The PDK used here is ASAP7 with modified .lib files: the timing, capacitance and power values were changed, while the .lef, .gds and wire RC files are unchanged. All results below are for the modified .lib, and differ from what the original PDK gives.

<file path="src/rtl/rv_enc_pkg.sv">
// Shared encodings for the RV32I instruction loader: request op codes, opcode/funct fields,
// immediate range limits and loader FSM states.
package rv_enc_pkg;

    typedef enum logic [4:0] {
        OpAdd   = 5'd0,
        OpSub   = 5'd1,
        OpSll   = 5'd2,
        OpSlt   = 5'd3,
        OpSltu  = 5'd4,
        OpXor   = 5'd5,
        OpSrl   = 5'd6,
        OpSra   = 5'd7,
        OpOr    = 5'd8,
        OpAnd   = 5'd9,
        OpAddi  = 5'd10,
        OpSlti  = 5'd11,
        OpSltiu = 5'd12,
        OpXori  = 5'd13,
        OpOri   = 5'd14,
        OpAndi  = 5'd15,
        OpBeq   = 5'd16,
        OpJal   = 5'd17
    } enc_op_t;

    typedef enum logic [2:0] {FmtR, FmtI, FmtB, FmtJ, FmtBad} enc_fmt_e;

    typedef enum logic [1:0] {StIdle, StWrite, StPad, StDone} loader_state_e;

    localparam logic [6:0] OpcOp     = 7'b0110011;
    localparam logic [6:0] OpcOpImm  = 7'b0010011;
    localparam logic [6:0] OpcBranch = 7'b1100011;
    localparam logic [6:0] OpcJal    = 7'b1101111;

    localparam logic [2:0] F3AddSub = 3'b000;
    localparam logic [2:0] F3Sll    = 3'b001;
    localparam logic [2:0] F3Slt    = 3'b010;
    localparam logic [2:0] F3Sltu   = 3'b011;
    localparam logic [2:0] F3Xor    = 3'b100;
    localparam logic [2:0] F3SrlSra = 3'b101;
    localparam logic [2:0] F3Or     = 3'b110;
    localparam logic [2:0] F3And    = 3'b111;
    localparam logic [2:0] F3Beq    = 3'b000;

    localparam logic [6:0] F7Base = 7'b0000000;
    localparam logic [6:0] F7Alt  = 7'b0100000;

    localparam logic [31:0] NopWord = 32'h0000_0013;

    localparam int ImmIMin = -2048;
    localparam int ImmIMax = 2047;
    localparam int ImmBMin = -4096;
    localparam int ImmBMax = 4094;
    localparam int ImmJMin = -1048576;
    localparam int ImmJMax = 1048574;

endpackage

</file>
<file path="src/rtl/instr_word_encoder.sv">
// Combinational RV32I encoder: request fields to machine word plus an illegal flag.
module instr_word_encoder
    import rv_enc_pkg::*;
(
    input  logic [4:0]  op_i,
    input  logic [4:0]  rd_i,
    input  logic [4:0]  rs1_i,
    input  logic [4:0]  rs2_i,
    input  logic [31:0] imm_i,
    output logic [31:0] word_o,
    output logic        illegal_o
);

    enc_fmt_e           fmt;
    logic [2:0]         f3;
    logic [6:0]         f7;
    logic signed [31:0] simm;

    assign simm = imm_i;

    always_comb begin
        fmt = FmtBad;
        f3  = 3'b000;
        f7  = F7Base;
        case (op_i)
            OpAdd:   begin fmt = FmtR; f3 = F3AddSub; end
            OpSub:   begin fmt = FmtR; f3 = F3AddSub; f7 = F7Alt; end
            OpSll:   begin fmt = FmtR; f3 = F3Sll;    end
            OpSlt:   begin fmt = FmtR; f3 = F3Slt;    end
            OpSltu:  begin fmt = FmtR; f3 = F3Sltu;   end
            OpXor:   begin fmt = FmtR; f3 = F3Xor;    end
            OpSrl:   begin fmt = FmtR; f3 = F3SrlSra; end
            OpSra:   begin fmt = FmtR; f3 = F3SrlSra; f7 = F7Alt; end
            OpOr:    begin fmt = FmtR; f3 = F3Or;     end
            OpAnd:   begin fmt = FmtR; f3 = F3And;    end
            OpAddi:  begin fmt = FmtI; f3 = F3AddSub; end
            OpSlti:  begin fmt = FmtI; f3 = F3Slt;    end
            OpSltiu: begin fmt = FmtI; f3 = F3Sltu;   end
            OpXori:  begin fmt = FmtI; f3 = F3Xor;    end
            OpOri:   begin fmt = FmtI; f3 = F3Or;     end
            OpAndi:  begin fmt = FmtI; f3 = F3And;    end
            OpBeq:   begin fmt = FmtB; f3 = F3Beq;    end
            OpJal:   begin fmt = FmtJ; end
            default: fmt = FmtBad;
        endcase
    end

    always_comb begin
        word_o    = 32'h0;
        illegal_o = 1'b0;
        unique case (fmt)
            FmtR: word_o = {f7, rs2_i, rs1_i, f3, rd_i, OpcOp};
            FmtI: begin
                word_o    = {imm_i[11:0], rs1_i, f3, rd_i, OpcOpImm};
                illegal_o = (simm < ImmIMin) || (simm > ImmIMax);
            end
            FmtB: begin
                word_o    = {imm_i[12], imm_i[10:5], rs2_i, rs1_i, f3, imm_i[4:1], imm_i[11],
                             OpcBranch};
                illegal_o = (simm < ImmBMin) || (simm > ImmBMax) || imm_i[0];
            end
            FmtJ: begin
                word_o    = {imm_i[20], imm_i[10:1], imm_i[11], imm_i[19:12], rd_i, OpcJal};
                illegal_o = (simm < ImmJMin) || (simm > ImmJMax) || imm_i[0];
            end
            default: illegal_o = 1'b1;
        endcase
    end

endmodule

</file>
<file path="src/rtl/instr_encoder_loader.sv">
// Encodes instruction requests and writes them to sequential imem addresses, holding the core
// until loading finishes. Define ENC_NOP_PAD_EN to fill unused words with NOPs after the last.
module instr_encoder_loader
    import rv_enc_pkg::*;
#(
    parameter int unsigned ADDR_W = 8,
    parameter int unsigned DEPTH  = 64
) (
    input  logic              clk,
    input  logic              rst_n,
    input  logic              req_valid,
    output logic              req_ready,
    input  logic [4:0]        req_op,
    input  logic [4:0]        req_rd,
    input  logic [4:0]        req_rs1,
    input  logic [4:0]        req_rs2,
    input  logic [31:0]       req_imm,
    input  logic              req_last,
    input  logic              restart,
    output logic              imem_wr_en,
    output logic [ADDR_W-1:0] imem_addr,
    output logic [31:0]       imem_wr_data,
    output logic              load_done,
    output logic              core_hold,
    output logic              err_illegal
);

    // One extra pointer bit lets the pad loop observe "all DEPTH words written".
    localparam int unsigned   PtrW     = ADDR_W + 1;
    localparam logic [PtrW-1:0] LastPtr  = PtrW'(DEPTH - 1);
    localparam logic [PtrW-1:0] DepthPtr = PtrW'(DEPTH);

    loader_state_e     state_q, state_d;
    logic [PtrW-1:0]   wr_ptr_q, wr_ptr_d;
    logic              last_q, last_d;
    logic              wr_en_q, wr_en_d;
    logic [ADDR_W-1:0] addr_q, addr_d;
    logic [31:0]       data_q, data_d;
    logic              err_q, err_d;
    logic [31:0]       enc_word;
    logic              enc_illegal;

    instr_word_encoder u_encoder (
        .op_i      (req_op),
        .rd_i      (req_rd),
        .rs1_i     (req_rs1),
        .rs2_i     (req_rs2),
        .imm_i     (req_imm),
        .word_o    (enc_word),
        .illegal_o (enc_illegal)
    );

    always_comb begin
        state_d  = state_q;
        wr_ptr_d = wr_ptr_q;
        last_d   = last_q;
        wr_en_d  = 1'b0;
        addr_d   = addr_q;
        data_d   = data_q;
        err_d    = err_q;
        unique case (state_q)
            StIdle: begin
                if (req_valid) begin
                    if (enc_illegal) begin
                        err_d = 1'b1;
                        if (req_last) state_d = StDone;
                    end else begin
                        state_d = StWrite;
                        wr_en_d = 1'b1;
                        addr_d  = wr_ptr_q[ADDR_W-1:0];
                        data_d  = enc_word;
                        last_d  = req_last;
                    end
                end
            end
            StWrite: begin
                wr_ptr_d = wr_ptr_q + 1'b1;
                if (wr_ptr_q == LastPtr) begin
                    state_d = StDone;
                end else if (last_q) begin
`ifdef ENC_NOP_PAD_EN
                    state_d = StPad;
`else
                    state_d = StDone;
`endif
                end else begin
                    state_d = StIdle;
                end
            end
            StPad: begin
                if (wr_ptr_q < DepthPtr) begin
                    wr_en_d  = 1'b1;
                    addr_d   = wr_ptr_q[ADDR_W-1:0];
                    data_d   = NopWord;
                    wr_ptr_d = wr_ptr_q + 1'b1;
                end else begin
                    state_d = StDone;
                end
            end
            StDone: begin
                if (restart) begin
                    state_d  = StIdle;
                    wr_ptr_d = '0;
                    err_d    = 1'b0;
                end
            end
            default: state_d = StIdle;
        endcase
    end

    always_ff @(posedge clk or negedge rst_n) begin
        if (!rst_n) begin
            state_q  <= StIdle;
            wr_ptr_q <= '0;
            last_q   <= 1'b0;
            wr_en_q  <= 1'b0;
            addr_q   <= '0;
            data_q   <= '0;
            err_q    <= 1'b0;
        end else begin
            state_q  <= state_d;
            wr_ptr_q <= wr_ptr_d;
            last_q   <= last_d;
            wr_en_q  <= wr_en_d;
            addr_q   <= addr_d;
            data_q   <= data_d;
            err_q    <= err_d;
        end
    end

    assign req_ready    = (state_q == StIdle);
    assign load_done    = (state_q == StDone);
    assign core_hold    = (state_q != StDone);
    assign imem_wr_en   = wr_en_q;
    assign imem_addr    = addr_q;
    assign imem_wr_data = data_q;
    assign err_illegal  = err_q;

endmodule

</file>
<file path="config.mk">
export PLATFORM = asap7
export DESIGN_NAME = instr_encoder_loader
export DESIGN_NICKNAME = d
export VERILOG_FILES = /design/src/rtl/rv_enc_pkg.sv /design/src/rtl/instr_word_encoder.sv /design/src/rtl/instr_encoder_loader.sv
export SDC_FILE = /design/constraint.sdc
export NUM_CORES = 1
export LEC_CHECK = 0
export ABC_AREA = 1
export BUFFER_PORTS_ARGS = -buffer_cell BUFx3_ASAP7_75t_R
export CAP_MARGIN = 30
export CORE_ASPECT_RATIO = 1.75
export CORE_MARGIN = 1
export CORE_UTILIZATION = 57
export CORNER = TC
export DETAILED_ROUTE_END_ITERATION = 6
export PLACE_DENSITY_LB_ADDON = 0.1
export SLEW_MARGIN = 20
export SYNTH_ARGS = -nofsm -noshare
export SYNTH_HDL_FRONTEND = slang
export SYNTH_SLANG_ARGS = --single-unit
export TC_NLDM_LIB_FILES = /design/modified/asap7sc7p5t_AO_RVT_TT_nldm_211120.lib /design/modified/asap7sc7p5t_INVBUF_RVT_TT_nldm_220122.lib /design/modified/asap7sc7p5t_OA_RVT_TT_nldm_211120.lib /design/modified/asap7sc7p5t_SIMPLE_RVT_TT_nldm_211120.lib /design/modified/asap7sc7p5t_SEQ_RVT_TT_nldm_220123.lib
</file>
<file path="constraint.sdc">
# times in ps, capacitances in fF
create_clock -name clk -period 795 [get_ports clk]
set_input_delay 159 -clock clk [delete_from_list [all_inputs] [get_ports clk]]
set_output_delay 159 -clock clk [all_outputs]
set_load 2 [all_outputs]
</file>
<file path="asap7_excerpts/config.mk">
# Some lines of asap7/config.mk
# The design's config.mk overrides what is set with ?=.
export DONT_USE_CELLS          = *x1p*_ASAP7* *xp*_ASAP7*
export DONT_USE_CELLS          += SDF* ICG*
export IO_PLACER_H             ?= M4
export IO_PLACER_V             ?= M5
export PLACE_DENSITY ?= 0.60
export MIN_ROUTING_LAYER       ?= M2
export MIN_CLK_ROUTING_LAYER   ?= M4
export MAX_ROUTING_LAYER       ?= M7
</file>
<file path="asap7_excerpts/tech.lef">
# Some lines of asap7/lef/asap7_tech_1x_201209.lef
LAYER M1
  TYPE ROUTING ;
  DIRECTION VERTICAL ;
  PITCH 0.036 ;
  WIDTH 0.018 ;
END M1
LAYER M2
  TYPE ROUTING ;
  DIRECTION HORIZONTAL ;
  WIDTH 0.018 ;
  PITCH 0.045 0.036 ;
END M2
LAYER M3
  TYPE ROUTING ;
  DIRECTION VERTICAL ;
  PITCH 0.036 ;
  WIDTH 0.018 ;
END M3
LAYER M4
  TYPE ROUTING ;
  DIRECTION HORIZONTAL ;
  PITCH 0.048 ;
  WIDTH 0.024 ;
END M4
LAYER M5
  TYPE ROUTING ;
  DIRECTION VERTICAL ;
  PITCH 0.048 ;
  WIDTH 0.024 ;
END M5
LAYER M6
  TYPE ROUTING ;
  DIRECTION HORIZONTAL ;
  PITCH 0.064 ;
  WIDTH 0.032 ;
END M6
LAYER M7
  TYPE ROUTING ;
  DIRECTION VERTICAL ;
  PITCH 0.064 ;
  WIDTH 0.032 ;
  TYPE ROUTING ;
  DIRECTION VERTICAL ;
END M7
# Some lines of asap7/lef/asap7sc7p5t_28_R_1x_220121a.lef
SITE asap7sc7p5t
  CLASS CORE ;
  SIZE 0.054 BY 0.270 ;
END asap7sc7p5t
</file>
<file path="asap7_excerpts/setRC.tcl">
# Some lines of asap7/setRC.tcl
# kohm/um and fF/um, for estimates until the routed wires are extracted.
set_layer_rc -layer M2 -resistance 4.62311E-02 -capacitance 1.84542E-01
set_layer_rc -layer M3 -resistance 3.63251E-02 -capacitance 1.53955E-01
set_layer_rc -layer M4 -resistance 2.03083E-02 -capacitance 1.89434E-01
set_layer_rc -layer M5 -resistance 1.93005E-02 -capacitance 1.71593E-01
set_layer_rc -layer M6 -resistance 1.18619E-02 -capacitance 1.76146E-01
set_layer_rc -layer M7 -resistance 1.25311E-02 -capacitance 1.47030E-01
set_wire_rc -signal -resistance 3.23151E-02 -capacitance 1.73323E-01
set_wire_rc -clock -resistance 5.13971E-02 -capacitance 1.44549E-01
</file>
<file path="asap7_excerpts/modified/cells.lib">
/* modified .lib (not the original values) */
/* An excerpt, not the whole library; the values are the modified ones that the flow read. Cells:
   for some kinds of gate, the type with the most instances after synthesis (run 1). It also covers
   part of the worst setup path after layout (run 1). Some of that path's arcs have their delay
   table, with only the index points near the path's slews and loads. Further tables are examples,
   with their first few index points only. All files have the units and conditions of the first.
   Other cells, attributes and tables are omitted. */
/* /design/modified/asap7sc7p5t_AO_RVT_TT_nldm_211120.lib (modified) */
library (asap7sc7p5t_AO_RVT_TT_nldm_211120) {
  delay_model : table_lookup;
  capacitive_load_unit (1,ff);
  leakage_power_unit : "1pW";
  time_unit : "1ps";
  voltage_unit : "1V";
  nom_voltage : 0.7;
  lu_table_template (delay_template_7x7_x1) {
    variable_1 : input_net_transition;
    variable_2 : total_output_net_capacitance;
  }
  cell (AO32x1_ASAP7_75t_R) {
    area : 0.11664;
    leakage_power () {
      value : 136.79;
    }
    pin (Y) {
      direction : output;
      function : "(A1 * A2 * A3) + (B1 * B2)";
      timing () {
        related_pin : "A1";
        timing_sense : positive_unate;
        timing_type : combinational;
        cell_rise (delay_template_7x7_x1) {
          index_1 ("5, 10, 20");
          index_2 ("0.72, 1.44");
          values ( \
            "15.197, 17.7175", \
            "16.0852, 18.6425", \
            "18.1922, 20.7428" \
          );
        }
      }
    }
    pin (A1) {
      direction : input;
      capacitance : 0.422015;
      rise_capacitance : 0.418749;
      fall_capacitance : 0.422015;
    }
    pin (A2) {
      direction : input;
      capacitance : 0.350172;
      rise_capacitance : 0.350172;
      fall_capacitance : 0.347073;
    }
    pin (A3) {
      direction : input;
      capacitance : 0.390875;
      rise_capacitance : 0.390875;
      fall_capacitance : 0.387283;
    }
    pin (B1) {
      direction : input;
      capacitance : 0.372163;
      rise_capacitance : 0.372163;
      fall_capacitance : 0.372151;
    }
    pin (B2) {
      direction : input;
      capacitance : 0.336952;
      rise_capacitance : 0.336952;
      fall_capacitance : 0.332198;
    }
  }
}
/* /design/modified/asap7sc7p5t_INVBUF_RVT_TT_nldm_220122.lib (modified) */
library (asap7sc7p5t_INVBUF_RVT_TT_nldm_211120) {
  lu_table_template (delay_template_7x7_x1) {
    variable_1 : input_net_transition;
    variable_2 : total_output_net_capacitance;
  }
  cell (BUFx2_ASAP7_75t_R) {
    area : 0.0729;
    leakage_power () {
      value : 173.261;
    }
    pin (Y) {
      direction : output;
      function : "A";
    }
    pin (A) {
      direction : input;
      capacitance : 0.534279;
      rise_capacitance : 0.534279;
      fall_capacitance : 0.53423;
    }
  }
  cell (BUFx3_ASAP7_75t_R) {
    area : 0.08748;
    pin (Y) {
      direction : output;
      function : "A";
      timing () {
        related_pin : "A";
        timing_sense : positive_unate;
        timing_type : combinational;
        cell_fall (delay_template_7x7_x1) {
          index_1 ("10, 20, 40");
          index_2 ("1.44, 2.88, 5.76");
          values ( \
            "13.0164, 14.6021, 17.2698", \
            "15.636, 17.2078, 19.8607", \
            "20.0423, 21.6959, 24.4367" \
          );
        }
      }
    }
    pin (A) {
      direction : input;
      capacitance : 0.62959;
      rise_capacitance : 0.62959;
      fall_capacitance : 0.629566;
    }
  }
  cell (INVx1_ASAP7_75t_R) {
    area : 0.04374;
    leakage_power () {
      value : 58.321;
    }
    pin (Y) {
      direction : output;
      function : "!A";
      timing () {
        related_pin : "A";
        timing_sense : negative_unate;
        timing_type : combinational;
        cell_fall (delay_template_7x7_x1) {
          index_1 ("10, 20, 40");
          index_2 ("1.44, 2.88");
          values ( \
            "9.24524, 13.5015", \
            "12.1706, 16.7455", \
            "16.2186, 22.3707" \
          );
        }
      }
    }
    pin (A) {
      direction : input;
      capacitance : 0.619928;
      rise_capacitance : 0.619928;
      fall_capacitance : 0.619647;
    }
  }
}
/* /design/modified/asap7sc7p5t_OA_RVT_TT_nldm_211120.lib (modified) */
library (asap7sc7p5t_OA_RVT_TT_nldm_211120) {
  lu_table_template (delay_template_7x7_x1) {
    variable_1 : input_net_transition;
    variable_2 : total_output_net_capacitance;
  }
  power_lut_template (power_template_7x7_x1) {
    variable_1 : input_transition_time;
    variable_2 : total_output_net_capacitance;
  }
  cell (OAI21x1_ASAP7_75t_R) {
    area : 0.11664;
    leakage_power () {
      value : 256.356;
    }
    pin (Y) {
      direction : output;
      function : "(!A1 * !A2) + (!B)";
      timing () {
        related_pin : "A1";
        timing_sense : negative_unate;
        timing_type : combinational;
        cell_rise (delay_template_7x7_x1) {
          index_1 ("5, 10, 20");
          index_2 ("0.72, 1.44");
          values ( \
            "9.09181, 11.5996", \
            "10.4268, 12.9598", \
            "13.1958, 15.8602" \
          );
        }
      }
      internal_power () {
        related_pin : "B";
        when : "(!A1 * A2)";
        rise_power (power_template_7x7_x1) {
          index_1 ("5, 10");
          index_2 ("0.72, 1.44, 2.88");
          values ( \
            "0.234611, 0.237131, 0.24118", \
            "0.227777, 0.232341, 0.234" \
          );
        }
      }
    }
    pin (A1) {
      direction : input;
      capacitance : 0.800928;
      rise_capacitance : 0.800928;
      fall_capacitance : 0.789876;
    }
    pin (A2) {
      direction : input;
      capacitance : 0.685798;
      rise_capacitance : 0.685798;
      fall_capacitance : 0.685744;
    }
    pin (B) {
      direction : input;
      capacitance : 0.900497;
      rise_capacitance : 0.898956;
      fall_capacitance : 0.900497;
    }
  }
}
/* /design/modified/asap7sc7p5t_SIMPLE_RVT_TT_nldm_211120.lib (modified) */
library (asap7sc7p5t_SIMPLE_RVT_TT_nldm_211120) {
  lu_table_template (delay_template_7x7_x1) {
    variable_1 : input_net_transition;
    variable_2 : total_output_net_capacitance;
  }
  power_lut_template (power_template_7x7_x1) {
    variable_1 : input_transition_time;
    variable_2 : total_output_net_capacitance;
  }
  cell (AND2x2_ASAP7_75t_R) {
    area : 0.08748;
    leakage_power () {
      value : 166.262;
    }
    pin (Y) {
      direction : output;
      function : "(A * B)";
      timing () {
        related_pin : "A";
        timing_sense : positive_unate;
        timing_type : combinational;
        cell_rise (delay_template_7x7_x1) {
          index_1 ("5, 10");
          index_2 ("1.44, 2.88");
          values ( \
            "14.7162, 17.4298", \
            "15.6335, 18.339" \
          );
        }
      }
    }
    pin (A) {
      direction : input;
      capacitance : 0.483326;
      rise_capacitance : 0.483326;
      fall_capacitance : 0.470103;
    }
    pin (B) {
      direction : input;
      capacitance : 0.526322;
      rise_capacitance : 0.526025;
      fall_capacitance : 0.526322;
    }
  }
  cell (NAND2x1_ASAP7_75t_R) {
    area : 0.08748;
    leakage_power () {
      value : 79.3749;
    }
    pin (Y) {
      direction : output;
      function : "(!A) + (!B)";
      timing () {
        related_pin : "A";
        timing_sense : negative_unate;
        timing_type : combinational;
        cell_rise (delay_template_7x7_x1) {
          index_1 ("5, 10, 20");
          index_2 ("0.72, 1.44, 2.88");
          values ( \
            "8.40545, 10.8065, 15.4895", \
            "9.79493, 12.2747, 16.9421", \
            "12.7581, 15.1911, 19.9164" \
          );
        }
      }
      internal_power () {
        related_pin : "B";
        rise_power (power_template_7x7_x1) {
          index_1 ("5, 10");
          index_2 ("0.72, 1.44, 2.88");
          values ( \
            "0.180322, 0.187495, 0.193305", \
            "0.173228, 0.178848, 0.185349" \
          );
        }
      }
    }
    pin (A) {
      direction : input;
      capacitance : 0.782245;
      rise_capacitance : 0.782245;
      fall_capacitance : 0.753637;
    }
    pin (B) {
      direction : input;
      capacitance : 0.782361;
      rise_capacitance : 0.781186;
      fall_capacitance : 0.782361;
    }
  }
  cell (NOR2x1_ASAP7_75t_R) {
    area : 0.08748;
    leakage_power () {
      value : 73.8565;
    }
    pin (Y) {
      direction : output;
      function : "(!A * !B)";
    }
    pin (A) {
      direction : input;
      capacitance : 0.941278;
      rise_capacitance : 0.905918;
      fall_capacitance : 0.941278;
    }
    pin (B) {
      direction : input;
      capacitance : 0.956149;
      rise_capacitance : 0.956149;
      fall_capacitance : 0.953827;
    }
  }
  cell (NOR2x2_ASAP7_75t_R) {
    area : 0.1458;
    pin (Y) {
      direction : output;
      function : "(!A * !B)";
      timing () {
        related_pin : "B";
        timing_sense : negative_unate;
        timing_type : combinational;
        cell_rise (delay_template_7x7_x1) {
          index_1 ("40, 80");
          index_2 ("2.88, 5.76, 11.52");
          values ( \
            "18.2412, 24.8746, 35.2774", \
            "23.6129, 32.6352, 46.317" \
          );
        }
      }
    }
    pin (A) {
      direction : input;
      capacitance : 1.81494;
      rise_capacitance : 1.75088;
      fall_capacitance : 1.81494;
    }
    pin (B) {
      direction : input;
      capacitance : 1.92778;
      rise_capacitance : 1.92778;
      fall_capacitance : 1.92091;
    }
  }
  cell (OR3x1_ASAP7_75t_R) {
    area : 0.08748;
    leakage_power () {
      value : 110.641;
    }
    pin (Y) {
      direction : output;
      function : "(A) + (B) + (C)";
      timing () {
        related_pin : "A";
        timing_sense : positive_unate;
        timing_type : combinational;
        cell_rise (delay_template_7x7_x1) {
          index_1 ("5, 10, 20");
          index_2 ("0.72, 1.44");
          values ( \
            "9.44634, 11.6191", \
            "10.6361, 12.8048", \
            "12.6773, 14.8513" \
          );
        }
      }
    }
    pin (A) {
      direction : input;
      capacitance : 0.425886;
      rise_capacitance : 0.425886;
      fall_capacitance : 0.424377;
    }
    pin (B) {
      direction : input;
      capacitance : 0.398205;
      rise_capacitance : 0.390055;
      fall_capacitance : 0.398205;
    }
    pin (C) {
      direction : input;
      capacitance : 0.398411;
      rise_capacitance : 0.389501;
      fall_capacitance : 0.398411;
    }
  }
  cell (TIEHIx1_ASAP7_75t_R) {
    area : 0.04374;
    leakage_power () {
      value : 0.94698;
    }
    pin (H) {
      direction : output;
      function : "1";
    }
  }
  cell (XNOR2x2_ASAP7_75t_R) {
    area : 0.16038;
    leakage_power () {
      value : 224.71;
    }
    pin (Y) {
      direction : output;
      function : "(A * B) + (!A * !B)";
      timing () {
        related_pin : "A";
        timing_sense : positive_unate;
        timing_type : combinational;
        when : "B";
        cell_rise (delay_template_7x7_x1) {
          index_1 ("5, 10, 20");
          index_2 ("1.44, 2.88, 5.76");
          values ( \
            "18.5456, 21.6754, 27.0504", \
            "19.5234, 22.6529, 28.0289", \
            "21.4274, 24.5464, 29.9024" \
          );
        }
      }
    }
    pin (A) {
      direction : input;
      capacitance : 0.982382;
      rise_capacitance : 0.978077;
      fall_capacitance : 0.982382;
    }
    pin (B) {
      direction : input;
      capacitance : 0.949751;
      rise_capacitance : 0.949751;
      fall_capacitance : 0.844128;
    }
  }
}
/* /design/modified/asap7sc7p5t_SEQ_RVT_TT_nldm_220123.lib (modified) */
library (asap7sc7p5t_SEQ_RVT_TT_nldm_220123) {
  lu_table_template (delay_template_7x7) {
    variable_1 : input_net_transition;
    variable_2 : total_output_net_capacitance;
  }
  power_lut_template (passive_power_template_7x1) {
    variable_1 : input_transition_time;
  }
  cell (DFFASRHQNx1_ASAP7_75t_R) {
    area : 0.37908;
    leakage_power () {
      value : 256.814;
    }
    pin (QN) {
      direction : output;
      function : "IQN";
      timing () {
        related_pin : "CLK";
        timing_sense : non_unate;
        timing_type : rising_edge;
        cell_fall (delay_template_7x7) {
          index_1 ("20, 40");
          index_2 ("2.88, 5.76");
          values ( \
            "89.6597, 106.315", \
            "96.6876, 113.348" \
          );
        }
      }
    }
    pin (CLK) {
      direction : input;
      capacitance : 0.486044;
      rise_capacitance : 0.486044;
      fall_capacitance : 0.484151;
      internal_power () {
        when : "(!D * !RESETN * !SETN * !QN)";
        rise_power (passive_power_template_7x1) {
          index_1 ("5, 10, 20");
          values ( \
            "0.210941, 0.208645, 0.20479" \
          );
        }
      }
    }
    pin (D) {
      direction : input;
      capacitance : 0.589763;
      rise_capacitance : 0.589763;
      fall_capacitance : 0.586693;
    }
    pin (RESETN) {
      direction : input;
      capacitance : 0.776779;
      rise_capacitance : 0.776779;
      fall_capacitance : 0.77419;
    }
    pin (SETN) {
      direction : input;
      capacitance : 1.13342;
      rise_capacitance : 1.1311;
      fall_capacitance : 1.13342;
    }
    ff (IQN,IQNN) {
      clear : "!SETN";
      clocked_on : "CLK";
      next_state : "!D";
      preset : "!RESETN";
    }
  }
}
</file>
# results with the modified .lib
; Word level (Yosys, flattened, before mapping)
; Cells that the tools add are included.
[classes]
n_addsub = 1
div_mod_pow = 0
reduce_logical = 25
n_eq_ne = 32
n_mul = 0
shifts = 0
n_lt_le_gt_ge = 7
bitwise = 1
muxes = 32
[op_table]
columns = op, n
row1 = $pmux 32 s4, 1
row2 = $mux 32, 3
row3 = $pmux 32 s2, 1
row4 = $eq 5x4->1 const B, 8
row5 = $gt 32x12->1 const B, 1
row6 = $gt 32x13->1 const B, 1
row7 = $gt 32x21->1 const B, 1
row8 = $lt 32x12->1 const B, 1
row9 = $lt 32x13->1 const B, 1
row10 = $lt 32x21->1 const B, 1
row11 = $pmux 9 s3, 1
row12 = $mux 8, 3
row13 = $pmux 3 s7, 1
row14 = $eq 5x3->1 const B, 4
row15 = $mux 9, 2
row16 = $pmux 8 s2, 1
row17 = $mux 2, 7
row18 = $reduce_or 2->1, 7
row19 = $ne 2x2->1 const B, 6
row20 = $pmux 3 s4, 1
row21 = $reduce_and 4->1, 3
row22 = $eq 5x2->1 const B, 2
row23 = $eq 5x5->1 const B, 2
row24 = $reduce_or 10->1, 1
row25 = 24 further kinds, 38
[totals]
word_cells = 105
romBits = 0
ramBits = 0
latch_bits = 0
ff_bits = 54
memories = 0
inputBits = 57
output_inout_bits = 45

; Logic depth before layout (Yosys ltp)
; Gate-level depths: netlist (run 1).
[depth]
ltp_word = 8
mapped_depth = 12

; Hierarchy
; From an unflattened synthesis (run 1), not the netlist that was laid out.
[unflattened]
cells_unflattened = 371
area_unflattened_um2 = 50.432
[modules_own_cells]
columns = mod, cells_per_inst, n_inst, area_each_um2
row1 = instr_encoder_loader, 239, 1, 37.383
row2 = instr_word_encoder, 132, 1, 13.049

; Least setup slack after synthesis (run 1)
; Ideal clock, no wire load.
[synth_path]
kind = input to register
startpoint = input port req_op[4]
endpoint = register addr_q[6] (netlist: imem_addr[6])
n_path_buf = 2
required_time_ps = 762.8
arrival_ps = 319.7
cell_stages = 12
setup_slack_ps = 443.1
setup_ps = 32.2
path_cell_list = BUFx12f > INVx6 > NAND2x2 > NOR2x2 > AOI21x1 > OAI21x1 > OAI21x1 > AOI21x1 > AOI21x1 > INVx5 > BUFx6f > OAI21x1
[synth_between]
elab_chain_len = 7
[synth_rtl]
columns = element, line
row1 = start: declaration, instr_encoder_loader.sv:13  ; input logic [4:0] req_op,
row2 = "$eq 5x1->1, or another cell as far along", instr_word_encoder.sv:25  ; case (op_i)
row3 = $reduce_or 10->1 (no line) or $reduce_or 6->1 (tied branches), --
row4 = $pmux 3 s4 (*), instr_word_encoder.sv:25
row5 = "$eq 3x2->1, or another cell as far along", instr_word_encoder.sv:51  ; unique case (fmt)
row6 = $pmux 1 s4 (*), instr_word_encoder.sv:51
row7 = $ne 2x2->1 (no line) (*), --
row8 = $reduce_and 4->1 (no line) (*), --
row9 = end signal: assignment, instr_encoder_loader.sv:125  ; addr_q <= addr_d;
row10 = end: declaration, instr_encoder_loader.sv:37  ; logic [ADDR_W-1:0] addr_q, addr_d;
; Mark *: on every way between the ends. The rest lies on a longest branch, timed or not.
; A chain may end at the register's enable or synchronous reset.

; Worst setup path after layout (run 1)
[layout_path]
startpoint = register state_q[1]
endpoint = output port core_hold
[layout_between]
elab_chain_len = 1
[layout_rtl]
columns = element, line
row1 = start: declaration, instr_encoder_loader.sv:33  ; loader_state_e state_q, state_d;
row2 = start signal: assignment, instr_encoder_loader.sv:113  ; state_q <= StIdle;
row3 = start signal: assignment, instr_encoder_loader.sv:121  ; state_q <= state_d;
row4 = $ne 2x2->1, instr_encoder_loader.sv:133  ; assign core_hold = (state_q != StDone);
row5 = end: declaration, instr_encoder_loader.sv:24  ; output logic core_hold,
; Every way passes these cells.

; The excerpt's cells in the synthesized netlist (run 1)
[synth_cell_usage]
columns = lib_cell, n, area_um2
row1 = NAND2x1, 76, 6.648
row2 = INVx1, 74, 3.237
row3 = DFFASRHQNx1, 52, 19.712
row4 = OAI21x1, 49, 5.715
row5 = NOR2x1, 28, 2.449
row6 = AND2x2, 20, 1.750
row7 = AO32x1, 12, 1.400
row8 = BUFx2, 7, 0.510
row9 = NOR2x2, 4, 0.583
row10 = OR3x1, 4, 0.350
row11 = BUFx3, 2, 0.175
row12 = XNOR2x2, 1, 0.160
row13 = TIEHIx1, 1, 0.044
row14 = types not in the excerpt (20), 75, 8.865
row15 = all cells, 405, 51.599

; Worst setup path after layout (run 1), arc by arc
; Extracted parasitics: loads include the wires, and delays are computed at the effective capacitance, not at the whole load.
[layout_launch]
kind = register to output
launch_clock_arrival_ps = 41.5
[layout_arcs]
columns = lib_cell, pins, edges, wire_delay_in_ps, input_slew_ps, fanout, load_fF, cell_delay_ps, t_out_ps
row1 = DFFASRHQNx1, CLK -> QN, rise -> fall, 0.0, 21.9, 5, 5.61, 105.6, 147.2
row2 = NOR2x2, B -> Y, fall -> rise, 0.7, 71.0, 5, 3.94, 25.3, 173.2
row3 = INVx1, A -> Y, rise -> fall, 0.5, 32.6, 3, 2.04, 17.0, 190.7
row4 = BUFx3, A -> Y, fall -> fall, 0.1, 19.7, 1, 2.13, 16.2, 207.0
[layout_capture]
arrival_ps = 207.2
required_time_ps = 636.0
setup_slack_ps = 428.8

# results with the modified .lib
==> results of run 1 <==
==> worst max-delay path, cell delays in order, from the launching register on <==
cell and delay (ps):
DFFASRHQNx1 106, NOR2x2 25, INVx1 17, BUFx3 16
==> state kept, by name, indices dropped and copies added (netlist names) <==
signal        flops
last_q            1
state_q           2
imem_wr_data     30
imem_wr_en        1
err_illegal       1
wr_ptr_q          9
imem_addr         8
==> metal layers <==
layer / wire (um) / GRT usage [%]
M2: 312 / 18.2
M3: 626 / 24.6
M4: 84 / 2.19
M5: 62 / 4.02
M6: 0 / 0
M7: 0 / 0
==> area by class of cell <==
type	count	area share (%)
Clock buffer	6	1.45
Tap cell	92	4.11
Timing Repair Buffer	103	14.0
Clock inverter	2	0.290
Sequential cell	52	30.2
Inverter	77	5.38
Tie cell	52	3.48
Multi-Input combinational cell	262	41.1
==> cell families after synthesis <==
kind of cell,count (synthesis)
other cells,1
flops,52
xor+xnor,2
simple gates,165
buf+inv,90
compound gates,95
==> power groups by stage <==
stage          sequential, mW  clock [mW]  combinational (mW)
2_1_floorplan          0.0801           0               0.124
3_3_place_gp           0.0814           0               0.157
3_5_place_dp           0.0818           0               0.164
4_1_cts                0.0804      0.0540               0.165
5_1_grt                0.0815      0.0556               0.173
6_report               0.0803      0.0533               0.164
==> how the worst min path moves through the flow <==
stage                          startpoint         endpoint  slack, ps  depth (start not counted)
final                              last_q           last_q         62                          1
after global placement    imem_wr_data[1]  imem_wr_data[1]         63                          1
after floorplan           imem_wr_data[1]  imem_wr_data[1]         61                          1
after CTS                          last_q           last_q         62                          1
after global routing      imem_wr_data[1]  imem_wr_data[1]         64                          1
after detailed placement  imem_wr_data[1]  imem_wr_data[1]         63                          1
==> cell usage in the layout, fill, tap and decap left out <==
master       Yosys  routed
BUFx3            2     102
NAND2x1         76      76
INVx1           74      74
DFFASRHQNx1     52      52
TIEHIx1          1      52
OAI21x1         49      49
NOR2x1          28      28
AND2x2          20      20
AND3x1          15      15
AO32x1          12      12
AO21x1          11      11
AOI21x1          9       9
NAND2x2          6       6
NAND3x1          5       5
AO22x1           5       5
BUFx4            0       5
NOR2x2           4       4
OR3x1            4       4
AND4x1           4       4
OA21x2           3       3
INVx6            1       2
AOI211x1         2       2
OR2x2            2       2
AO221x1          2       2
AOI22x1          2       2
INVx2            1       1
NOR3x1           1       1
INVx5            1       1
XNOR2x2          1       1
XOR2x2           1       1
INVx3            0       1
BUFx24           0       1
BUFx10           0       1
==> stage by stage <==
step | utilization, % | total power, mW | std cells
floorplan | - | 0.204 | 456
global placement | 72.2 | 0.239 | 637
detailed placement | 72.5 | 0.246 | 638
CTS | 73.8 | 0.299 | 646
global route | 73.8 | 0.310 | 646
finish | 73.8 | 0.298 | 646
==> out/qor.csv, run 1 <==
stage,metric,value,unit
status,run_status,"complete, no violations",
sta,rsz0062_at_grt,no,
synth,synth_largest_area_cell,DFFASRHQNx1,
worst_setup_path,r2r_setup_slack,470,ps
sta,fin_setup_tns,0,ps
synth,yosysUniqueCellTypes,33,
die,die_y,14.6,um
die,coreArea,88.5,sq um
synth,ys_ff_latch,52,
detailed_routing,dr.pass1.iters,4,
sta,relSlewSlack,59.5,%
clock_tree,cts.path.max_buffers,2,
detailed_routing,postRouteAntennaNets,0,
grt,grt_pass1_wl,1760,um
cells_and_area,area_delta_synth_final,26.6,%
clock_tree,ctsHoldBuffers,0,
synth,synthMostInstantiatedCell,NAND2x1,
power,switching_power,0.141,mW
detailed_routing,wire_per_inst,1.68,um
detailed_routing,viasPerCell,6.17,
cells_and_area,fin_nets,610,
sta,fin_hold_ws,62.4,ps
detailed_routing,vias,3986,
run,max-cap-violations,0,
place,place_hpwl,915,um
synth,synth_cells,405,
grt,grt.total_usage,10.2,%
power,seqPwrFrac,27.0,%
worst_setup_path,reg2reg_depth,8,
power,ir_drop,0.00157,V
synth,synthAdderAreaFrac,0,%
synth,yosys.area_share.simple,30.1,%
synth,yosys_warnings,1,
clock_tree,cts_setup_buffers,0,
power,powerDensity,4560,mW/mm^2
detailed_routing,drc,0,
sta,period_share,46.1,%
sta,maxSlewViolCount,0,
die,ios,102,
die,dieWidth,9.19,um
clock_tree,cts.clk_slew.worst_paths,22,ps
grt,overflow,0,
clock_tree,post_cts_resized,0,
power,sw_frac_of_total,47.2,%
worst_setup_path,r2r_end,imem_wr_data[16],
cells_and_area,regArea,19.7,sq um
worst_setup_path,worstPathRequired,636,ps
detailed_routing,initialDrtViolationCount,42,
worst_setup_path,start_kind,flop,
synth,synth_ff_type,DFFASRHQNx1,
clock_tree,clock-sinks,52,
worst_setup_path,rr_startpoint,state_q[0],
sta,max_freq,2730,MHz
cells_and_area,fillers,483,
cells_and_area,drive_above_1_share,27.3,%
synth,synth_compound_area_share,21.4,%
clock_tree,htreeDepth,2,
synth,ys_top_cells_by_count,"76 x NAND2x1, 74 x INVx1, 52 x DFFASRHQNx1",
place,io_buffer_count,101,
place,placed_area,64.2,sq um
min_path,hold_class,flop to flop,
sta,worst_pin_slew,130,ps
worst_setup_path,critPathKind,flop to output pin,
clock_tree,root_buffer,BUFx4,
place,place_ws,419,ps
synth,ys_seq_area_share,38.2,%
sta,finClkSkew,2.96,ps
grt,grt_pass1_vias,3915,
worst_setup_path,endpoint,core_hold,
clock_tree,clock_latency,42,ps
power,p_leak,58.7,nW
synth,synth_top_area_share,38.2,%
synth,synthArstFlopShare,100,%
cells_and_area,n_antenna_cell,0,
power,pwr-share-clk,17.9,%
synth,avgSynthCellArea,0.127,sq um
worst_setup_path,crit_start,state_q[1],
cells_and_area,fin_area,65.3,sq um
worst_setup_path,critPathMaxFanout,5,
synth,synth_xor_area_share,0.622,%
sta,hold_viol_final,0,
die,start_util,58.3,%
clock_tree,cts-buffers-inserted,5,
detailed_routing,wirelength,1090,um
place,place_congestion,0.605,
sta,setup-violations-final,0,
die,rows,46,
synth,synth_comb_area_leader,simple AND/OR/NAND/NOR gates,
sta,fin_crit,366,ps
worst_setup_path,cp.arrival,207,ps
die,dieArea,134,sq um
worst_setup_path,end_kind,output pin,
power,internal_power,0.157,mW
clock_tree,cts_tree,built,
synth,synth_area,51.6,sq um
grt,grt_max_degree,53,
synth,synth_area_leaders,"DFFASRHQNx1 38%, NAND2x1 13%, OAI21x1 11%",
sta,finalWorstSetupSlack,429,ps
power,comb_power_share,55.1,%
cells_and_area,multi_input_area,26.9,sq um
Note: power is estimated with default switching activity, not from simulation.
==> run 2, diff against run 1 <==
--- a/config.mk
+++ b/config.mk
@@ -5,12 +5,12 @@
 export SDC_FILE = /design/constraint.sdc
 export NUM_CORES = 1
 export LEC_CHECK = 0
-export ABC_AREA = 1
+export ABC_AREA = 0
 export BUFFER_PORTS_ARGS = -buffer_cell BUFx3_ASAP7_75t_R
 export CAP_MARGIN = 30
 export CORE_ASPECT_RATIO = 1.75
 export CORE_MARGIN = 1
-export CORE_UTILIZATION = 57
+export CORE_UTILIZATION = 48
 export CORNER = TC
 export DETAILED_ROUTE_END_ITERATION = 6
 export PLACE_DENSITY_LB_ADDON = 0.1
==> constraint.sdc (replaced) <==
# times in ps, capacitances in fF
create_clock -name clk -period 330 [get_ports clk]
set_input_delay 66 -clock clk [delete_from_list [all_inputs] [get_ports clk]]
set_output_delay 66 -clock clk [all_outputs]
set_load 2 [all_outputs]
# results with the modified .lib
==> out/qor.csv, run 2 <==
stage,metric,value,unit,change
status,run_status,"complete, no violations",,
worst_setup_path,critPathKind,flop to flop,,
grt,grt_max_degree,53,,unchanged
synth,synth_area,45.9,sq um,-11%
worst_setup_path,start_kind,flop,,
synth,synthArstFlopShare,100,%,unchanged
power,power,0.695,mW,+130%
power,powerDensity,11900,mW/mm^2,+160%
cells_and_area,fin_area,58.3,sq um,-11%
synth,synth_area_leaders,"DFFASRHQNx1 43%, OAI22x1 5.1%, INVx1 5.0%",,
clock_tree,cts_tree,built,,
die,start_util,49.2,%,-9.1 points
place,place_hpwl,864,um,-5.5%
worst_setup_path,crit_start,state_q[1],,
grt,grt_pass1_wl,1670,um,-5.3%
detailed_routing,m2_length,302,um,-3.2%
synth,avgSynthCellArea,0.140,sq um,+9.8%
detailed_routing,viasPerCell,6.50,,+5.4%
die,coreArea,93.2,sq um,+5.3%
clock_tree,htreeDepth,2,,unchanged
detailed_routing,wire_per_inst,1.90,um,+13%
cells_and_area,fin_nets,513,,-16%
cells_and_area,area_delta_synth_final,27.1,%,
worst_setup_path,worstPathRequired,352,ps,-284 ps
cells_and_area,mostFrequentLayoutCells,"107 x BUFx3, 52 x INVx1, 52 x DFFASRHQNx1, 52 x TIEHIx1",,
synth,synth_top_area_share,43.0,%,+4.8 points
detailed_routing,vias,3582,,-10%
die,dieArea,140,sq um,+4.6%
sta,relSlewSlack,58.2,%,-1.3 points
synth,ys_top_cells_by_count,"52 x DFFASRHQNx1, 52 x INVx1, 28 x BUFx2",,
worst_setup_path,rr_startpoint,state_q[1],,
grt,overflow,0,,unchanged
die,dieWidth,9.39,um,+2.2%
clock_tree,root_buffer,BUFx4,,
synth,yosys_warnings,1,,unchanged
clock_tree,cts.clk_slew.worst_paths,21,ps,about the same
synth,ys_seq_area_share,43.0,%,+4.8 points
sta,maxSlewViolCount,0,,unchanged
sta,period_share,88.1,%,
place,place_ws,38.7,ps,-381 ps
place,io_buffer_count,101,,unchanged
sta,finClkSkew,4.02,ps,+1.05 ps
clock_tree,post_cts_resized,0,,unchanged
cells_and_area,n_antenna_cell,0,,unchanged
synth,ys_ff_latch,52,,unchanged
grt,grt_pass1_vias,3554,,-9.2%
place,placed_area,57.2,sq um,-11%
detailed_routing,wirelength,1050,um,-3.7%
clock_tree,ctsHoldBuffers,0,,unchanged
synth,synth_largest_area_cell,DFFASRHQNx1,,
worst_setup_path,cp.arrival,313,ps,+105 ps
detailed_routing,dr.max_layer_used,M5,,
sta,fin_setup_tns,0,ps,unchanged
clock_tree,cts_setup_buffers,0,,unchanged
sta,fin_hold_ws,18.7,ps,-43.7 ps
sta,max_freq,3440,MHz,
detailed_routing,postRouteAntennaNets,0,,unchanged
cells_and_area,drive_above_1_share,36.1,%,+8.8 points
sta,worst_pin_slew,134,ps,+4.09 ps
detailed_routing,initialDrtViolationCount,58,,+38%
detailed_routing,dr_wl_m4,69,um,-18%
die,rows,47,,+2.2%
sta,setup-violations-final,0,,unchanged
detailed_routing,dr.pass1.iters,3,,-1
min_path,hold_class,input pin to async pin,,
place,place_congestion,0.551,,-8.9%
detailed_routing,dr_wl_m3,587,um,-6.2%
die,die_y,14.9,um,+2.4%
synth,yosysUniqueCellTypes,36,,+9.1%
sta,fin_crit,291,ps,
synth,synth_ff_type,DFFASRHQNx1,,
cells_and_area,layout_commonest_cell,BUFx3,,
power,p_leak,51.8,nW,-12%
worst_setup_path,reg2reg_depth,7,,-1
worst_setup_path,r2r_setup_slack,39,ps,-430 ps
synth,synth_cells,328,,-19%
cells_and_area,largest_reg_flops,30,,unchanged
worst_setup_path,end_kind,flop,,
clock_tree,cts-buffers-inserted,5,,unchanged
worst_setup_path,r2r_end,imem_wr_data[5],,
clock_tree,clock-sinks,52,,unchanged
run,max-cap-violations,0,,unchanged
grt,grt.total_usage,9.35,%,-0.82 points
detailed_routing,drc,0,,unchanged
clock_tree,clock_latency,42,ps,about the same
clock_tree,cts.path.max_buffers,2,,unchanged
sta,rsz0062_at_grt,no,,
sta,finalWorstSetupSlack,39.3,ps,-390 ps
worst_setup_path,critPathMaxFanout,21,,+16
sta,hold_viol_final,0,,unchanged
die,ios,102,,unchanged
power,ir_drop,0.00343,V,+120%
## run 2: routing by layer
metal	up-vias	global-route usage (%)
M4	77	2.23
M1	1340	-
M3	218	21.6
M2	1947	15.9
M5	0	5.35
M6	0	0
M7	-	0
## run 2: final cells by class
| class | count | area [sq um] |
|---|---|---|
| Fill cell | 577 | 34.9 |
| Multi-Input combinational cell | 184 | 20.6 |
| Sequential cell | 52 | 19.7 |
| Timing Repair Buffer | 108 | 9.51 |
| Tap cell | 94 | 2.74 |
| Inverter | 53 | 2.33 |
| Tie cell | 52 | 2.27 |
| Clock buffer | 7 | 1.02 |
| Clock inverter | 1 | 0.102 |
## run 2: worst max path at each step
stage                            endpoint  slack [ps]  cells past startpoint
after global placement    imem_wr_data[5]          42                      9
after floorplan               wr_ptr_q[3]          41                      9
final                     imem_wr_data[5]          39                      7
after CTS                     wr_ptr_q[3]          42                      7
after global routing      imem_wr_data[5]          32                      7
after detailed placement  imem_wr_data[5]          39                      9
## run 2: kinds of logic after synthesis
family          Yosys count  synth area share (%)
other cells               1                0.0953
xor+xnor                  3                  1.05
buf+inv                  91                  11.9
simple gates             80                  16.7
compound gates          101                  27.2
flops                    52                  43.0
## run 2: metrics by stage
| step | cells | util [%] |
|---|---|---|
| 2_1_floorplan | 379 | - |
| 3_3_place_gp | 543 | 61.4 |
| 3_5_place_dp | 543 | 61.4 |
| 4_1_cts | 551 | 62.6 |
| 5_1_grt | 551 | 62.6 |
| 6_report | 551 | 62.6 |
## run 2: power by group
| group | internal (mW) | leakage, nW | switching (mW) |
|---|---|---|---|
| registers | 0.171 | 7.35 | 0.0290 |
| logic | 0.166 | 42.5 | 0.202 |
| clock network | 0.0645 | 1.90 | 0.0625 |
| total | 0.402 | 51.8 | 0.293 |
## run 2: worst max-delay path: stages, from the launching register on
cell and delay, ps:
DFFASRHQNx1 93, INVx1 31, NAND2x1 20, OR2x2 23, BUFx3 22, NAND2x2 32
BUFx3 27, AO21x1 14
==> run 3, diff against run 2 <==
--- a/config.mk
+++ b/config.mk
@@ -6,13 +6,13 @@
 export NUM_CORES = 1
 export LEC_CHECK = 0
 export ABC_AREA = 0
-export BUFFER_PORTS_ARGS = -buffer_cell BUFx3_ASAP7_75t_R
 export CAP_MARGIN = 30
 export CORE_ASPECT_RATIO = 1.75
 export CORE_MARGIN = 1
-export CORE_UTILIZATION = 48
+export CORE_UTILIZATION = 57
 export CORNER = TC
 export DETAILED_ROUTE_END_ITERATION = 6
+export DONT_BUFFER_PORTS = 1
 export PLACE_DENSITY_LB_ADDON = 0.1
 export SLEW_MARGIN = 20
 export SYNTH_ARGS = -nofsm -noshare
# results with the modified .lib
==> out/qor.csv, run 3 (synthesis gave the netlist of run 2 again) <==
stage,metric,value,unit,change
status,run_status,"complete, no violations",,
detailed_routing,drc,0,,unchanged
cells_and_area,mostFrequentLayoutCells,"52 x INVx1, 52 x DFFASRHQNx1, 52 x TIEHIx1",,
sta,period_share,86.8,%,-1.3 points
worst_setup_path,critPathKind,flop to flop,,
worst_setup_path,path_cells,"INVx1, NAND2x1, OR2x2, BUFx3, NAND2x2, BUFx6f, OAI22x1",,
clock_tree,cts_tree,built,,
sta,rsz0062_at_grt,no,,
detailed_routing,wirelength,1010,um,-3.0%
worst_setup_path,critPathMaxFanout,24,,+14%
sta,hold_viol_final,0,,unchanged
sta,max_freq,3490,MHz,+1.5%
grt,grt_pass1_wl,1530,um,-8.3%
sta,relSlewSlack,46.3,%,-12 points
cells_and_area,regArea,19.7,sq um,unchanged
cells_and_area,largest_reg_flops,30,,unchanged
grt,overflow,0,,unchanged
worst_setup_path,r2r_end,imem_wr_data[12],,
worst_setup_path,crit_path_max_incr_delay,88,ps,-5 ps
min_path,min_from,req_imm[5],,
power,p_leak,35.6,nW,-31%
clock_tree,clock-sinks,52,,unchanged
place,dp_cells,432,,-20%
sta,fin_setup_tns,0,ps,unchanged
grt,grt_pass1_vias,3000,,-16%
die,dieWidth,8.78,um,-6.5%
clock_tree,cts.path.max_buffers,2,,unchanged
grt,grt_max_degree,53,,unchanged
sta,finClkSkew,2.98,ps,-1.04 ps
worst_setup_path,rr_startpoint,state_q[1],,
detailed_routing,dr.pass1.iters,3,,unchanged
sta,maxSlewViolCount,0,,unchanged
cells_and_area,drive_above_1_share,17.7,%,-18 points
detailed_routing,wire_per_inst,2.30,um,+21%
clock_tree,root_buffer,BUFx4,,
detailed_routing,viasPerCell,7.26,,+12%
clock_tree,cts-buffers-inserted,5,,unchanged
cells_and_area,post-route-util,63.3,%,+0.66 points
cells_and_area,fillers,464,,-20%
sta,worst_pin_slew,172,ps,+38.1 ps
clock_tree,htreeDepth,2,,unchanged
cells_and_area,area_delta_synth_final,8.04,%,
worst_setup_path,reg2reg_depth,7,,unchanged
sta,fin_crit,286,ps,-4.37 ps
worst_setup_path,end_kind,flop,,
die,ios,102,,unchanged
detailed_routing,vias,3203,,-11%
clock_tree,cts.clk_slew.worst_paths,22,ps,+2 ps
worst_setup_path,start_kind,flop,,
min_path,min_to,imem_wr_data[25],,
die,start_util,58.5,%,+9.3 points
cells_and_area,n_antenna_cell,0,,unchanged
power,power,0.626,mW,-9.9%
die,dieArea,122,sq um,-13%
sta,setup-violations-final,0,,unchanged
clock_tree,clock_latency,42,ps,about the same
worst_setup_path,slowest_stage,DFFASRHQNx1,,
place,io_buffer_count,0,,-100%
run,max-cap-violations,0,,unchanged
place,place_hpwl,801,um,-7.3%
power,powerDensity,12600,mW/mm^2,+6.0%
worst_setup_path,cp.arrival,305,ps,-8 ps
die,rows,43,,-8.5%
cells_and_area,multi_input_area,20.6,sq um,unchanged
detailed_routing,initialDrtViolationCount,87,,+50%
grt,grt.total_usage,10.1,%,+0.76 points
place,place_congestion,0.577,,+4.7%
cells_and_area,fin_nets,411,,-20%
detailed_routing,postRouteAntennaNets,0,,unchanged
cells_and_area,final_cells,441,,-20%
min_path,hold_class,input pin to flop,,
die,die_y,13.9,um,-7.1%
die,coreArea,78.4,sq um,-16%
min_path,hold_path_depth,1,,
power,ir_drop,0.00357,V,+4.1%
worst_setup_path,r2r_setup_slack,44,ps,+4 ps
clock_tree,post_cts_resized,0,,unchanged
worst_setup_path,worstPathRequired,349,ps,-3 ps
-- run 3: cell count changes in the layout (fill, tap and decap cells not counted), sizes merged --
cell / change
BUF: -102
CKINVDC: +1
INV: -1
-- run 3: per-layer routing --
layer / GRT usage, % / wire length [um]
M6: 0 / 0
M4: 2.98 / 102
M3: 23.7 / 555
M2: 17.3 / 280
M7: 0 / 0
M5: 4.80 / 76
-- run 3: area by class of cell --
class / instances / area share (%)
timing repair buffer: 6 / 1.26
tie: 52 / 4.59
tap: 86 / 5.06
clock buffer: 7 / 2.32
clock inverter: 1 / 0.647
sequential: 52 / 39.8
inverter: 53 / 4.71
multi-input combinational: 184 / 41.6
-- run 3: report_power, final --
part,leakage [nW],switching (mW),internal [mW],total (mW)
sequential,7.35,0.0308,0.171,0.202
combinational,26.0,0.181,0.103,0.284
clock,2.22,0.0651,0.0748,0.140
total,35.6,0.277,0.349,0.626
-- run 3: what timing repair did --
action	CTS	global route
hold buffers	1	0
setup buffers	0	0
endpoints found under the hold margin	52	0
-- run 3: through the flow --
step           hold WS (ps)  worst slack [ps]  cell area, sq um
2_1_floorplan          39.8              41.3              48.1
3_3_place_gp           40.4              52.4              48.0
3_5_place_dp           40.4              48.8              48.0
4_1_cts                13.3              51.7              49.6
5_1_grt                11.2              35.4              49.6
6_report               14.1              43.7              49.6
-- run 3: how the worst max path moves through the flow --
stage,endpoint,start
finish,imem_wr_data[12],state_q[1]
global route,imem_wr_data[12],state_q[1]
detailed placement,imem_wr_data[12],state_q[1]
CTS,imem_wr_data[12],state_q[1]
floorplan,wr_ptr_q[3],state_q[1]
global placement,imem_wr_data[12],state_q[1]
-- run 3: critical path, delay by kind of cell (launching register included) --
kind                   cells  cell delay (ps)
buffers and inverters      3               74
and+or+nand+nor            3               71
DFF                        1               88
AOI/OAI and AO/OA          1               14
